<file path="config.mk">
export PLATFORM = asap7
export DESIGN_NAME = cpu_multicycle_ctrl
export DESIGN_NICKNAME = d
export VERILOG_FILES = /design/src/rtl/cpu_multicycle_ctrl.sv
export SDC_FILE = /design/constraint.sdc
export NUM_CORES = 1
export LEC_CHECK = 0
export BUFFER_PORTS_ARGS = -buffer_cell BUFx4_ASAP7_75t_R
export CELL_PAD_IN_SITES_DETAIL_PLACEMENT = 0
export CELL_PAD_IN_SITES_GLOBAL_PLACEMENT = 1
export CORE_ASPECT_RATIO = 0.5
export CORE_MARGIN = 2
export CORE_UTILIZATION = 40
export CORNER = TC
export CTS_CLUSTER_SIZE = 20
export DETAILED_ROUTE_END_ITERATION = 16
export GPL_TIMING_DRIVEN = 0
export PLACE_DENSITY = 0.85
export REMOVE_ABC_BUFFERS = 1
export SLEW_MARGIN = 30
export SYNTH_ARGS = -nofsm -noshare
export SYNTH_HDL_FRONTEND = slang
export SYNTH_SLANG_ARGS = --single-unit
</file>
<file path="constraint.sdc">
# times in ps, capacitances in fF
create_clock -name clk -period 302 [get_ports clk]
set_clock_uncertainty 20 [all_clocks]
set_input_delay 45.3 -clock clk [delete_from_list [all_inputs] [get_ports clk]]
set_output_delay 45.3 -clock clk [all_outputs]
set_load 3 [all_outputs]
</file>
<file path="src/rtl/cpu_multicycle_ctrl.sv">
// -----------------------------------------------------------------------------
// cpu_multicycle_ctrl
//   Multi-cycle main control FSM for an RV32I core. Sequences a single shared
//   memory port, the ALU, the register file and the PC through
//   FETCH -> DECODE -> EXEC -> [MEM] -> [WB]. Control strobes are decoded from
//   the state register and the latched opcode. Only ir_write, pc_write and
//   pc_src also depend on inputs (mem_ready, zero).
//
// Optional feature (compile-time macro):
//   CTRL_ILLEGAL_TRAP_EN  - illegal opcode in DECODE enters TRAP, holds trap=1
//                           until reset. When undefined, an illegal opcode is
//                           a NOP (DECODE -> FETCH) and trap is tied low.
//
// Parameters:
//   MEM_WAIT_MAX  - cycles a request may wait for mem_ready before mem_err sets
//
// Ports:
//   clk          in   1  clock, all logic on posedge
//   rst          in   1  synchronous active-high reset; forces outputs to 0
//   instruction  in   7  opcode field of memory read data (sampled on fetch)
//   zero         in   1  ALU zero flag (branch decision in EXEC)
//   mem_ready    in   1  memory completes the current request this cycle
//   mem_req      out  1  memory request, held until mem_ready
//   mem_we       out  1  request is a write
//   ir_write     out  1  load instruction register
//   pc_write     out  1  update PC
//   pc_src       out  1  0: PC+4, 1: branch/jump target
//   alu_src      out  1  0: rs2, 1: immediate
//   alu_op       out  2  00 add, 01 sub/compare, 10 funct-decoded
//   mem_to_reg   out  1  writeback selects memory data
//   reg_write    out  1  register file write enable
//   mem_err      out  1  sticky: a request waited MEM_WAIT_MAX cycles
//   trap         out  1  illegal-opcode halt indicator
//   state        out  3  FETCH=0 DECODE=1 EXEC=2 MEM=3 WB=4 TRAP=5
// -----------------------------------------------------------------------------
module cpu_multicycle_ctrl #(
   parameter int MEM_WAIT_MAX = 15
) (
   input  logic       clk,
   input  logic       rst,
   input  logic [6:0] instruction,
   input  logic       zero,
   input  logic       mem_ready,
   output logic       mem_req,
   output logic       mem_we,
   output logic       ir_write,
   output logic       pc_write,
   output logic       pc_src,
   output logic       alu_src,
   output logic [1:0] alu_op,
   output logic       mem_to_reg,
   output logic       reg_write,
   output logic       mem_err,
   output logic       trap,
   output logic [2:0] state
);

   typedef enum logic [2:0] {
      S_FETCH  = 3'd0,
      S_DECODE = 3'd1,
      S_EXEC   = 3'd2,
      S_MEM    = 3'd3,
      S_WB     = 3'd4,
      S_TRAP   = 3'd5
   } state_t;

   localparam logic [6:0] OP_R      = 7'b0110011;
   localparam logic [6:0] OP_I      = 7'b0010011;
   localparam logic [6:0] OP_LOAD   = 7'b0000011;
   localparam logic [6:0] OP_STORE  = 7'b0100011;
   localparam logic [6:0] OP_BRANCH = 7'b1100011;
   localparam logic [6:0] OP_JAL    = 7'b1101111;

   localparam int WW = $clog2(MEM_WAIT_MAX + 1);
   localparam logic [WW-1:0] WAIT_MAX  = WW'(MEM_WAIT_MAX);
   localparam logic [WW-1:0] WAIT_LAST = WW'(MEM_WAIT_MAX - 1);

   state_t        state_q;
   logic [6:0]    op_q;
   logic [WW-1:0] wait_cnt;
   logic          mem_err_q;

   logic is_r, is_i, is_load, is_store, is_branch, is_jal, legal;
   logic req_active;

   assign is_r      = (op_q == OP_R);
   assign is_i      = (op_q == OP_I);
   assign is_load   = (op_q == OP_LOAD);
   assign is_store  = (op_q == OP_STORE);
   assign is_branch = (op_q == OP_BRANCH);
   assign is_jal    = (op_q == OP_JAL);
   assign legal     = is_r | is_i | is_load | is_store | is_branch | is_jal;

   // Raw request, independent of rst; the port version is masked below.
   assign req_active = (state_q == S_FETCH) || (state_q == S_MEM);

   // NOTE: sequential state is updated with non-blocking assignments only, so
   // every branch below sees the pre-edge values of state_q/op_q/wait_cnt.
   always_ff @(posedge clk) begin
      if (rst) begin
         state_q   <= S_FETCH;
         op_q      <= '0;
         wait_cnt  <= '0;
         mem_err_q <= 1'b0;
      end else begin
         // Wait counter: zero outside a request and on completion, so it is
         // already clear on entry to FETCH/MEM. Completion beats the timeout.
         if (!req_active || mem_ready) begin
            wait_cnt <= '0;
         end else begin
            if (wait_cnt != WAIT_MAX)
               wait_cnt <= wait_cnt + 1'b1;
            if (wait_cnt == WAIT_LAST)
               mem_err_q <= 1'b1;
         end

         case (state_q)
            S_FETCH: begin
               if (mem_ready) begin
                  op_q    <= instruction;
                  state_q <= S_DECODE;
               end
            end
            S_DECODE: begin
               if (legal)
                  state_q <= S_EXEC;
               else
`ifdef CTRL_ILLEGAL_TRAP_EN
                  state_q <= S_TRAP;
`else
                  state_q <= S_FETCH;  // PC already advanced: acts as a NOP
`endif
            end
            S_EXEC: begin
               if (is_load || is_store)
                  state_q <= S_MEM;
               else if (is_r || is_i || is_jal)
                  state_q <= S_WB;
               else
                  state_q <= S_FETCH;
            end
            S_MEM: begin
               if (mem_ready)
                  state_q <= is_load ? S_WB : S_FETCH;
            end
            S_WB: state_q <= S_FETCH;
`ifdef CTRL_ILLEGAL_TRAP_EN
            S_TRAP: state_q <= S_TRAP;  // only rst leaves TRAP
`endif
            default: state_q <= S_FETCH;
         endcase
      end
   end

   // NOTE: every output gets a default before the case, so no latch can be
   // inferred for a state/opcode combination that assigns nothing.
   always_comb begin
      mem_req    = 1'b0;
      mem_we     = 1'b0;
      ir_write   = 1'b0;
      pc_write   = 1'b0;
      pc_src     = 1'b0;
      alu_src    = 1'b0;
      alu_op     = 2'b00;
      mem_to_reg = 1'b0;
      reg_write  = 1'b0;
      // Reset is synchronous, so the state register may still hold an old
      // state during the rst cycle; mask the strobes to drop any request.
      if (!rst) begin
         case (state_q)
            S_FETCH: begin
               mem_req  = 1'b1;
               ir_write = mem_ready;
               pc_write = mem_ready;  // pc_src stays 0: PC+4
            end
            S_EXEC: begin
               if (is_r) begin
                  alu_op = 2'b10;
               end else if (is_i) begin
                  alu_src = 1'b1;
                  alu_op  = 2'b10;
               end else if (is_load || is_store) begin
                  alu_src = 1'b1;
               end else if (is_branch) begin
                  alu_op   = 2'b01;
                  pc_write = zero;
                  pc_src   = zero;
               end else if (is_jal) begin
                  pc_write = 1'b1;
                  pc_src   = 1'b1;
               end
            end
            S_MEM: begin
               mem_req = 1'b1;
               mem_we  = is_store;
            end
            S_WB: begin
               reg_write  = 1'b1;
               mem_to_reg = is_load;
            end
            default: ;
         endcase
      end
   end

   assign mem_err = !rst && mem_err_q;
   assign state   = rst ? 3'd0 : state_q;

`ifdef CTRL_ILLEGAL_TRAP_EN
   assign trap = !rst && (state_q == S_TRAP);
`else
   assign trap = 1'b0;
`endif

endmodule

</file>
# Word-level counts from Yosys, hierarchy flattened
# Index checks and enable logic that the tools add are counted.
# Widths: inputs -> output; s select.
# op_classes
n_addsub,1
multipliers,0
n_div,0
magnitude_cmp,0
n_eq_ne,14
shifts,0
n_mux,38
bitwise,6
reduce_logical,14
# ops
op,count
$mux 1,25
$mux 3,6
$eq 7x6->1 const B,2
$eq 7x7->1 const B,2
$pmux 3 s4,1
$mux 2,5
$eq 7x2->1 const B,1
$eq 7x5->1 const B,1
$eq 3x2->1 const B,2
$reduce_and 2->1,3
$logic_or 1x1->1,5
$or 1x1->1,5
$add 4x1->4 const B,1
$eq 4x4->1 const B,1
$ne 2x2->1 const B,2
$ne 4x4->1 const B,1
$reduce_or 2->1,2
$eq 3x1->1 const B,1
$eq 3x3->1 const B,1
$logic_not 3->1,1
$logic_not 1->1,2
$pmux 1 s2,1
$logic_and 1x1->1,1
$not 1->1,1
# totals
ff_bits,15
latch_bits,0
ramBits,0
rom_bits,0
inputBits,11
out_inout_bits,15
wordCells,77
n_memories,0

# Logic depth before layout (Yosys ltp)
# Gate-level depths: netlist of run 1.
# depth
depth_word,8
depth_mapped,7

# Worst setup path before layout of run 1
# OpenSTA, ideal clock, no wires.
# synth_timing
path_type,register to output
start,register state_q[2]
end,output pc_write
arrival_time_ps,194.0
setup_slack_ps,42.7
stages_incl_launch_ff,6
path_buffers,1
cell_sequence,DFFHQNx1 -> INVx1 -> OR4x1 -> BUFx6f -> NOR2x1 -> AO21x2
# synth_between
elab_chain_cells,3
word_cells_on_any_way,4
# synth_lines
element,line,source
start: declaration,78,state_t state_q;
start signal: assignment,144,state_q <= is_load ? S_WB : S_FETCH;
$eq 3x2->1 / $logic_not 3->1 (equally long branches),170,case (state_q)
$pmux 1 s2 *,170,
$mux 1 *,169,if (!rst) begin
end: declaration,47,"output logic pc_write,"
# Every way passes the cells marked *; elsewhere a longest branch is shown, timed or not.

# Worst setup path in the final report of run 1
# layout_timing
start,register state_q[1]
end,output pc_write
# Same word-level chain as after synthesis.

==> results.md, run 1 <==
* # Max-Cap Violations at 0
* Most frequent cells in the layout: BUFx4, BUFx3, DFFHQNx1
* CTS tree: done
* RePlAce Congestion at 0.550
* Worst hold slack at ~14 ps
* Setup violators final at 3
* CTS Buf Count at 3
* DRT Wirelength at 292 um
* Final ANT Viol Nets at 0
* Post-synth top area cell: DFFHQNx1
* Antenna cell count at 0
* Die height at 8.03 um
* Total number of vias at 1090
* Buf/Inv on CP at 2
* Hold crit path type: in -> reg
* Number of port buffers at 24
* Rel. slew slack at between 80% and 90%
* Drt pass-1 iters at 3
* F_max at 3230 MHz
* Synth area leaders: DFFHQNx1, OA211x2, NOR2x1
* Crit Path Max Fanout at 4
* Crit path kind: reg -> out
* Min Clock Period, post-route at about 310 ps
* Unrepaired setup endpoints after global routing: yes
* Share of cells above drive strength 1 at a little under three fifths
* Final worst slack at -7.45 ps
* Final hold violations at 0
* Top delay family on crit path: flip-flops
* Synth Flop Type: DFFHQNx1
* Starting Density at roughly 43%
* I/O pin total at 26
* Worst-margin pin slew at 48.0 ps
* Post-synthesis cell count at 106
* Clock transition at path regs at 31 ps
* # DRC at 0
* Synth top area share at 33.7%
* First-pass GRT wire length at 467 um
* CTS Root Cell: BUFx2
* Worst Path Required at 237 ps
* Failing checks: setup timing
* DP Worst Slack at -22.8 ps
* Synth Area per Inst at 0.122 um^2
* H-tree depth at 1
* Hold_buf cts at 0
* Commonest non-fill, non-tap cell in the layout: BUFx4
* Max clock buf depth at 2
* Crit start category: flop
* Syn. warnings at 1
* HPWL Detailed at ~210 um
* Post-route clock period utilization at 102%
* Synth-to-Final Area Change at 38.0%
* Vias in the first global route at 1002
* Register area at 4.43 um^2
* Max incr delay on CP at 72 ps
* Multi-input logic area at approximately 7.3 um^2
* Fill cells at 172
* Die ar. at 96.8 um^2
* CORE AREA at 30.2 um^2
* Crit end category: output port
* Peak supply drop at approximately 1.9 mV
* Row cnt at 14
* #FFs+latches synth at 15
* Cells along the critical path: INVx4 > AND4x2 > AND5x2 > AO21x2 > BUFx6f
* Slowest-stage cell, CP: DFFHQNx2
* Arr. time, crit path at between 200 and 250 ps
* Unique masters post-synth at 25
* DR vias/cell at ~6.4
* Total gr overflow at 0
* Post-layout nets at 153
* Pwr dens at 8890 nW/um^2
* Clk sinks at 15
* Drt first-iter violations at 67
* Post-route design area at 17.9 um^2
* Fin. max-slew vios at 0
* Sequential fraction of the synthesis area at between 30% and 40%
* Largest net degree at the start of global routing at 15
* Avg WL per Cell at 1.73 um
* Setup TNS at -20.8 ps
* Clk Latency, worst-skew pair at 45 ps
* Die Span X at 12.1 um
* Pwr Total at 159 uW
* Status: complete, but fails checks
* Total GRT Usage at about 3.6%
* DP Area at 15.3 um^2
* Post-Syn Area at 13.0 um^2
* Async S/R FF share, synth at 0%
* Leakage at 0.0187 uW
-- cells in the mapped netlist (2+ instances only) --
cell and instances:
AND3x1 9, OR4x1 2, OA21x2 4, DFFHQNx1 15, INVx1 10, AO21x1 5
INVx2 2, AND5x1 3, AND2x2 8, BUFx6f 4, NAND2x1 8, AO32x1 3
NOR2x1 10, OA211x2 10, OR3x1 2, BUFx2 2
-- final cells by class --
class                      instances  area share, %
clock buffer                       4           3.66
multi-input combinational         70           41.0
timing repair buffer              38           22.1
inverter                          13           3.58
sequential                        15           24.8
tie                                1          0.244
tap                               28           4.56
-- worst paths after layout --
path / from / to / slack, ps / cells after the start
worst max register to register: state_q[0] / wait_cnt[1] / 46 / 6
worst min-delay path: instruction[4] / op_q[4] / 14 / 2
worst min register to register: mem_err_q / mem_err_q / 46 / 2
worst max-delay path: state_q[1] / pc_write / -7 / 5
-- report_power, final --
group | switching [uW] | internal [uW] | total, uW
logic | 13.9 | 16.1 | 30.0
registers | 2.59 | 61.6 | 64.2
clock network | 22.0 | 43.0 | 65.0
total | 38.5 | 121 | 159
-- metal layers --
layer | GRT usage, % | wire length [um] | vias up
M1 | - | - | 435
M2 | 7.92 | 116 | 560
M3 | 6.59 | 129 | 77
M4 | 1.69 | 33 | 18
M5 | 1.52 | 13 | 0
M6 | 0 | 0 | 0
M7 | 0 | 0 | -
-- cell families after synthesis --
logic type / Yosys count / share of synthesized area, %
buf+inv: 20 / 12.6
compound gates: 24 / 20.0
simple gates: 45 / 32.1
xor+xnor: 1 / 1.24
flops: 15 / 33.7
other cells: 1 / 0.337
-- sequential cells by signal, indices dropped and copies added, names as in the netlist --
register / cells
op_q: 7
wait_cnt: 4
state_q: 3
mem_err_q: 1
-- timing repair --
action                                  CTS  global route
pin swaps                                 3             3
endpoints found under the setup margin    8             8
setup buffers                            10             4
gates resized for setup                  15             7
endpoints found under the hold margin     0             0
-- stage by stage --
step | utilization (%) | cells
floorplan | - | 99
global placement | 50.5 | 151
detailed placement | 50.5 | 151
CTS | 57.1 | 165
global route | 59.3 | 169
finish | 59.3 | 169
(Power assumes the default switching activity.)
==> run 2: changes to the inputs <==
--- a/config.mk
+++ b/config.mk
@@ -12,11 +12,13 @@
 export CORE_MARGIN = 2
 export CORE_UTILIZATION = 40
 export CORNER = TC
+export CTS_CLUSTER_DIAMETER = 10
 export CTS_CLUSTER_SIZE = 20
 export DETAILED_ROUTE_END_ITERATION = 16
 export GPL_TIMING_DRIVEN = 0
 export PLACE_DENSITY = 0.85
 export REMOVE_ABC_BUFFERS = 1
+export SETUP_SLACK_MARGIN = 30.0
 export SLEW_MARGIN = 30
 export SYNTH_ARGS = -nofsm -noshare
 export SYNTH_HDL_FRONTEND = slang
==> run 2 against run 1 <==
Net effect: largest power group unchanged; the flow still finishes with violations (setup timing); combinational power grew 8.3%; die area is the same; total power grew 1.4%; sequential power is essentially flat; critical path type unchanged; core utilization grew 3.0 points; clock power is essentially flat; via count shrank 1.3%; register-to-register slack gained 2 ps; non-clock buffer count grew 4; largest cell class unchanged.
==> results.md, run 2 (synthesized netlist as in run 1, its figures left out) <==
* Placed insts at 151 (unchanged)
* Final hold violations at 0 (unchanged)
* Avg WL per Cell at 1.74 um (+0.70%)
* Number of port buffers at 24 (unchanged)
* Starting Density at 43.0% (unchanged)
* Final ANT Viol Nets at 0 (unchanged)
* Peak supply drop at 1.88 mV (+1.4%)
* CORE AREA at 30.2 um^2 (unchanged)
* Clk sinks at 15 (unchanged)
* Total number of vias at 1076 (-1.3%)
* RePlAce Congestion at 0.550 (unchanged)
* Hold path depth at 2 (unchanged)
* Cells along the critical path: INVx4 > AND4x2 > AND5x2 > AO21x2 > BUFx6f
* Worst Path Required at 237 ps (about the same)
* Crit path kind: reg -> out
* DRT Wirelength at 301 um (+3.1%)
* Post-layout nets at 157 (+2.6%)
* DR vias/cell at 6.22 (-3.6%)
* Row cnt at 14 (unchanged)
* Crit end category: output port
* Leakage at 0.0208 uW (+11%)
* # Max-Cap Violations at 0 (unchanged)
* Min Clock Period, post-route at 308 ps (-1.12 ps)
* First-pass GRT wire length at 506 um (+8.4%)
* F_max at 3240 MHz (+0.36%)
* Die Span X at 12.1 um (unchanged)
* Max clock buf depth at 2 (unchanged)
* Largest net degree at the start of global routing at 15 (unchanged)
* I/O pin total at 26 (unchanged)
* H-tree depth at 1 (unchanged)
* Buf/Inv on CP at 2 (unchanged)
* Flop2flop setup slack at 48 ps (+2 ps)
* Die ar. at 96.8 um^2 (unchanged)
* Arr. time, crit path at 243 ps (about the same)
* Pwr Total at 161 uW (+1.4%)
* R2R Path End: wait_cnt[1]
* Total GRT Usage at 3.95% (+0.32 points)
* CTS Buf Count at 3 (unchanged)
* WHS Endpoint: op_q[4]
* Largest regs: op_q (7), wait_cnt (4), state_q (3)
* Launching point of the worst reg2reg path: state_q[0]
* Crit start category: flop
* Clk Latency, worst-skew pair at 45 ps (about the same)
* Worst hold slack at 14.0 ps (+0.305 ps)
* Antenna cell count at 0 (unchanged)
* Drt pass-1 iters at 4 (+1)
* CTS tree: done
* Max incr delay on CP at 72 ps (about the same)
* Post-route clock period utilization at 102% (-0.37 points)
* Most frequent cells in the layout: BUFx3, BUFx4, DFFHQNx1, BUFx6f
* Unrepaired setup endpoints after global routing: yes
* DP Area at 15.3 um^2 (unchanged)
* Crit Path Max Fanout at 4 (unchanged)
* Reg2Reg Depth at 6 (unchanged)
* Post-route design area at 18.8 um^2 (+5.0%)
* Status: complete, but fails checks
* Slowest-stage cell, CP: DFFHQNx2
* Drt first-iter violations at 64 (-4.5%)
* Fin. max-slew vios at 0 (unchanged)
* Finished Layout Cells at 173 (+2.4%)
* Hold crit path type: in -> reg
* Total gr overflow at 0 (unchanged)
* CP startpoint: state_q[1]
* Top delay family on crit path: flip-flops
* Commonest non-fill, non-tap cell in the layout: BUFx3
* Failing checks: setup timing
* Share of cells above drive strength 1 at 57.9% (+1.9 points)
* Final worst slack at -6.33 ps (+1.12 ps)
* Clock transition at path regs at 31 ps (about the same)
* Number of flip-flops under the largest register name at 7 (unchanged)
* Hold path start: instruction[4]
* Reg with most FFs: op_q
* CTS Root Cell: BUFx2
* Vias in the first global route at 1065 (+6.3%)
* Rel. slew slack at 85.0% (about the same)
* HPWL Detailed at 208 um (unchanged)
* Die height at 8.03 um (unchanged)
* # DRC at 0 (unchanged)
* Setup violators final at 3 (unchanged)
* Pwr dens at 8590 nW/um^2 (-3.5%)
* Worst-margin pin slew at 48.0 ps (-0.0381 ps)
* Synth-to-Final Area Change at 44.9%
[run 2: changes by cell type in the layout (fill, tap and decap cells not counted)]
| cell | before | now |
|---|---|---|
| AND3x1 | 8 | 7 |
| AND3x4 | 1 | 2 |
| BUFx12f | 0 | 1 |
| BUFx3 | 12 | 15 |
| BUFx4 | 18 | 13 |
| BUFx4f | 3 | 2 |
| BUFx6f | 5 | 11 |
| INVx2 | 2 | 1 |
| INVx3 | 0 | 1 |
[run 2: what timing repair did]
action                     4_1_cts  5_1_grt
setup buffers                   15        3
hold buffers                     0        0
resized for setup               33        4
pin swaps                        7        3
setup endpoints to repair       16       11
[run 2: cell type report]
cell class,count,area [um^2]
Sequential cell,15,4.43
Tap cell,28,0.816
Inverter,13,0.656
Tie cell,1,0.0437
Clock buffer,4,0.656
Multi-Input combinational cell,70,7.46
Fill cell,145,11.4
Timing Repair Buffer,42,4.74
[run 2: how the worst max path moves through the flow]
stage	endpoint	slack, ps	depth (start not counted)
final	pc_write	-6	5
after global routing	pc_write	-12	5
after CTS	pc_write	-5	5
after detailed placement	pc_write	-23	5
after global placement	pc_write	-22	5
after floorplan	pc_write	-3	4
[run 2: metrics by stage]
stage	utilization (%)	setup slack, ps	TNS (ps)
after floorplan	-	-3.37	-3.37
after global placement	50.5	-21.7	-46.0
after detailed placement	50.5	-22.8	-46.4
after CTS	60.8	-5.39	-15.0
after global routing	62.3	-11.6	-42.2
final	62.3	-6.33	-17.6
[run 2: per-layer routing]
layer  wire, um  up-vias  GRT usage, %
M7            0        -             0
M6            0        0             0
M5           16        0          1.77
M4           26       24          1.77
M3          138       61          7.63
M2          119      548          8.06
M1            -      443             -
[run 2: worst reg2reg max path: cells and delay by family, from the launching register on]
kind | cells | stage delay (ps)
AND/OR/NAND/NOR | 1 | 23
buffers and inverters | 3 | 63
XOR/XNOR | 1 | 35
AO/OA/AOI/OAI | 1 | 44
flip-flops | 1 | 67
[run 2: power by group]
group / leakage [uW] / internal [uW] / switching, uW / total [uW]
Combinational: 0.0164 / 18.0 / 14.5 / 32.5
Clock: 0.000921 / 43.0 / 21.8 / 64.8
Sequential: 0.00356 / 61.6 / 2.53 / 64.1
==> run 3: changes to the inputs <==
--- a/config.mk
+++ b/config.mk
@@ -16,6 +16,7 @@
 export CTS_CLUSTER_SIZE = 20
 export DETAILED_ROUTE_END_ITERATION = 16
 export GPL_TIMING_DRIVEN = 0
+export MAX_ROUTING_LAYER = M5
 export PLACE_DENSITY = 0.85
 export REMOVE_ABC_BUFFERS = 1
 export SETUP_SLACK_MARGIN = 30.0
==> run 3 against run 2 <==
Net effect: clock power about the same; first-iteration DRC count down 4.7%; via count up 1.3%; total power about the same; die area unchanged; the run still ends with setup timing unresolved; sequential share of layout area about the same; setup slack better by 0.20 ps; register-to-register slack about the same.
==> results.md, run 3 (synthesized netlist as in run 1, its figures left out) <==
* Status: complete, but fails checks
* Failing checks: setup timing
* Drt first-iter violations at 61 (-4.7%)
* Drt pass-1 iters at 2 (-2)
* Combinational share of power at 20.2% (about the same)
* Worst-margin pin slew at 47.5 ps (-0.450 ps)
* Reg with most FFs: op_q
* Switch Pwr at 38.8 uW (about the same)
* Final ANT Viol Nets at 0 (unchanged)
* Slowest-stage cell, CP: DFFHQNx2
* Clk pwr share at 40.1% (about the same)
* HPWL Detailed at 208 um (unchanged)
* Commonest non-fill, non-tap cell in the layout: BUFx3
* Fill cells at 144 (-0.69%)
* Total gr overflow at 0 (unchanged)
* CTS Buf Count at 3 (unchanged)
* Peak supply drop at 1.88 mV (-0.21%)
* Rel. slew slack at 85.1% (+0.14 points)
* Crit start category: flop
* Final Core Density at 62.3% (about the same)
* Launching point of the worst reg2reg path: state_q[0]
* Leakage at 0.0209 uW (+0.15%)
* Worst Path Required at 237 ps (about the same)
* H-tree depth at 1 (unchanged)
* Flop2flop setup slack at 48 ps (about the same)
* Avg WL per Cell at 1.76 um (+1.0%)
* F_max at 3250 MHz (about the same)
* Max incr delay on CP at 72 ps (about the same)
* WHS Endpoint: op_q[4]
* RePlAce Congestion at 0.626 (+14%)
* Die height at 8.03 um (unchanged)
* Finished Layout Cells at 173 (unchanged)
* Pwr dens at 8580 nW/um^2 (about the same)
* First-pass GRT wire length at 507 um (+0.20%)
* Antenna cell count at 0 (unchanged)
* Crit end category: output port
* Total GRT Usage at 5.14% (+1.2 points)
* CTS tree: done
* Synth-to-Final Area Change at 45.1% (about the same)
* Worst hold slack at 14.1 ps (+0.165 ps)
* Starting Density at 43.0% (unchanged)
* Largest regs: op_q (7), wait_cnt (4), state_q (3)
* CP startpoint: state_q[1]
* Post-route clock period utilization at 102% (about the same)
* Most frequent cells in the layout: BUFx3, BUFx4, DFFHQNx1, BUFx6f
* Min Clock Period, post-route at 308 ps (-0.196 ps)
* Hold path start: instruction[4]
* Hold_buf cts at 0 (unchanged)
* Row cnt at 14 (unchanged)
* # Max-Cap Violations at 0 (unchanged)
* Hold path depth at 2 (unchanged)
* Number of port buffers at 24 (unchanged)
* DR vias/cell at 6.30 (+1.3%)
* Share of cells above drive strength 1 at 57.9% (unchanged)
* CORE AREA at 30.2 um^2 (unchanged)
* Setup violators final at 3 (unchanged)
* Die ar. at 96.8 um^2 (unchanged)
* Hold crit path type: in -> reg
* Final worst slack at -6.13 ps (+0.196 ps)
* CTS Root Cell: BUFx2
* Clk Latency, worst-skew pair at 45 ps (about the same)
* Number of flip-flops under the largest register name at 7 (unchanged)
* Largest net degree at the start of global routing at 15 (unchanged)
* I/O pin total at 26 (unchanged)
* Crit Path Max Fanout at 4 (unchanged)
* Total number of vias at 1090 (+1.3%)
* Internal power at 123 uW (about the same)
* Switching Share at 24.0% (about the same)
* Crit path kind: reg -> out
* Die Span X at 12.1 um (unchanged)
* Fin. max-slew vios at 0 (unchanged)
* Clk sinks at 15 (unchanged)
* # DRC at 0 (unchanged)
* Reg2Reg Depth at 6 (unchanged)
* Unrepaired setup endpoints after global routing: yes
* Clock transition at path regs at 31 ps (about the same)
* Post-layout nets at 157 (unchanged)
* DRT Wirelength at 304 um (+1.0%)
* DP Worst Slack at -22.9 ps (-0.0486 ps)
* Setup TNS at -16.9 ps (+0.687 ps)
* Final hold violations at 0 (unchanged)
* Sequential Power Share at 39.7% (about the same)
* R2R Path End: wait_cnt[1]
* Max clock buf depth at 2 (unchanged)
* Vias in the first global route at 1067 (+0.19%)
* Placed insts at 151 (unchanged)
* Cells along the critical path: INVx4 > AND4x2 > AND5x2 > AO21x2 > BUFx6f
* Arr. time, crit path at 243 ps (about the same)
## run 3: cell count changes in the layout (fill, tap and decap cells not counted)
| cell | change |
|---|---|
| INVx4 | +1 |
| INVx3 | -1 |
## run 3: layer usage
metal	global-route usage, %	up-vias	share of wire (%)	routed length [um]
M7	-	-	0	0
M6	-	0	0	0
M5	1.90	0	5.9	18
M4	1.61	18	9.9	30
M3	7.60	68	45	136
M2	8.17	561	39	119
M1	-	443	-	-
## run 3: area by class of cell
class	count	area (um^2)	area share, %
multi-input combinational	70	7.46	39.7
timing repair buffer	42	4.74	25.2
sequential	15	4.43	23.5
tap	28	0.816	4.34
inverter	13	0.671	3.56
clock buffer	4	0.656	3.49
tie	1	0.0437	0.232
## run 3: power by group through the flow
stage	sequential (uW)	clock [uW]	combinational, uW
after global placement	67.8	0	22.2
final	64.2	64.7	32.6
after detailed placement	67.7	0	22.3
after global routing	64.3	66.3	34.2
after floorplan	67.3	0	15.2
after CTS	64.1	65.1	31.3
## run 3: worst max path at each step
stage	cells past startpoint	endpoint	slack (ps)
finish	5	pc_write	-6
global route	5	pc_write	-12
CTS	5	pc_write	-5
detailed placement	5	pc_write	-23
global placement	5	pc_write	-22
floorplan	4	pc_write	-3
## run 3: per-stage QoR
stage	area [um^2]	total power, uW
4_1_cts	18.4	161
3_5_place_dp	15.3	90.1
3_3_place_gp	15.3	89.9
6_report	18.8	161
5_1_grt	18.8	165
2_1_floorplan	12.0	82.4
## run 3: what timing repair did
item / CTS / global route
gates resized for setup: 33 / 5
setup endpoints to repair: 16 / 11
pin swaps: 7 / 3
setup buffers: 15 / 3
## run 3: critical path, delay by kind of cell (launching register included)
| kind | cells | cell delay (ps) |
|---|---|---|
| buffers and inverters | 2 | 30 |
| DFF | 1 | 72 |
| AOI/OAI and AO/OA | 1 | 23 |
| and+or+nand+nor | 2 | 71 |
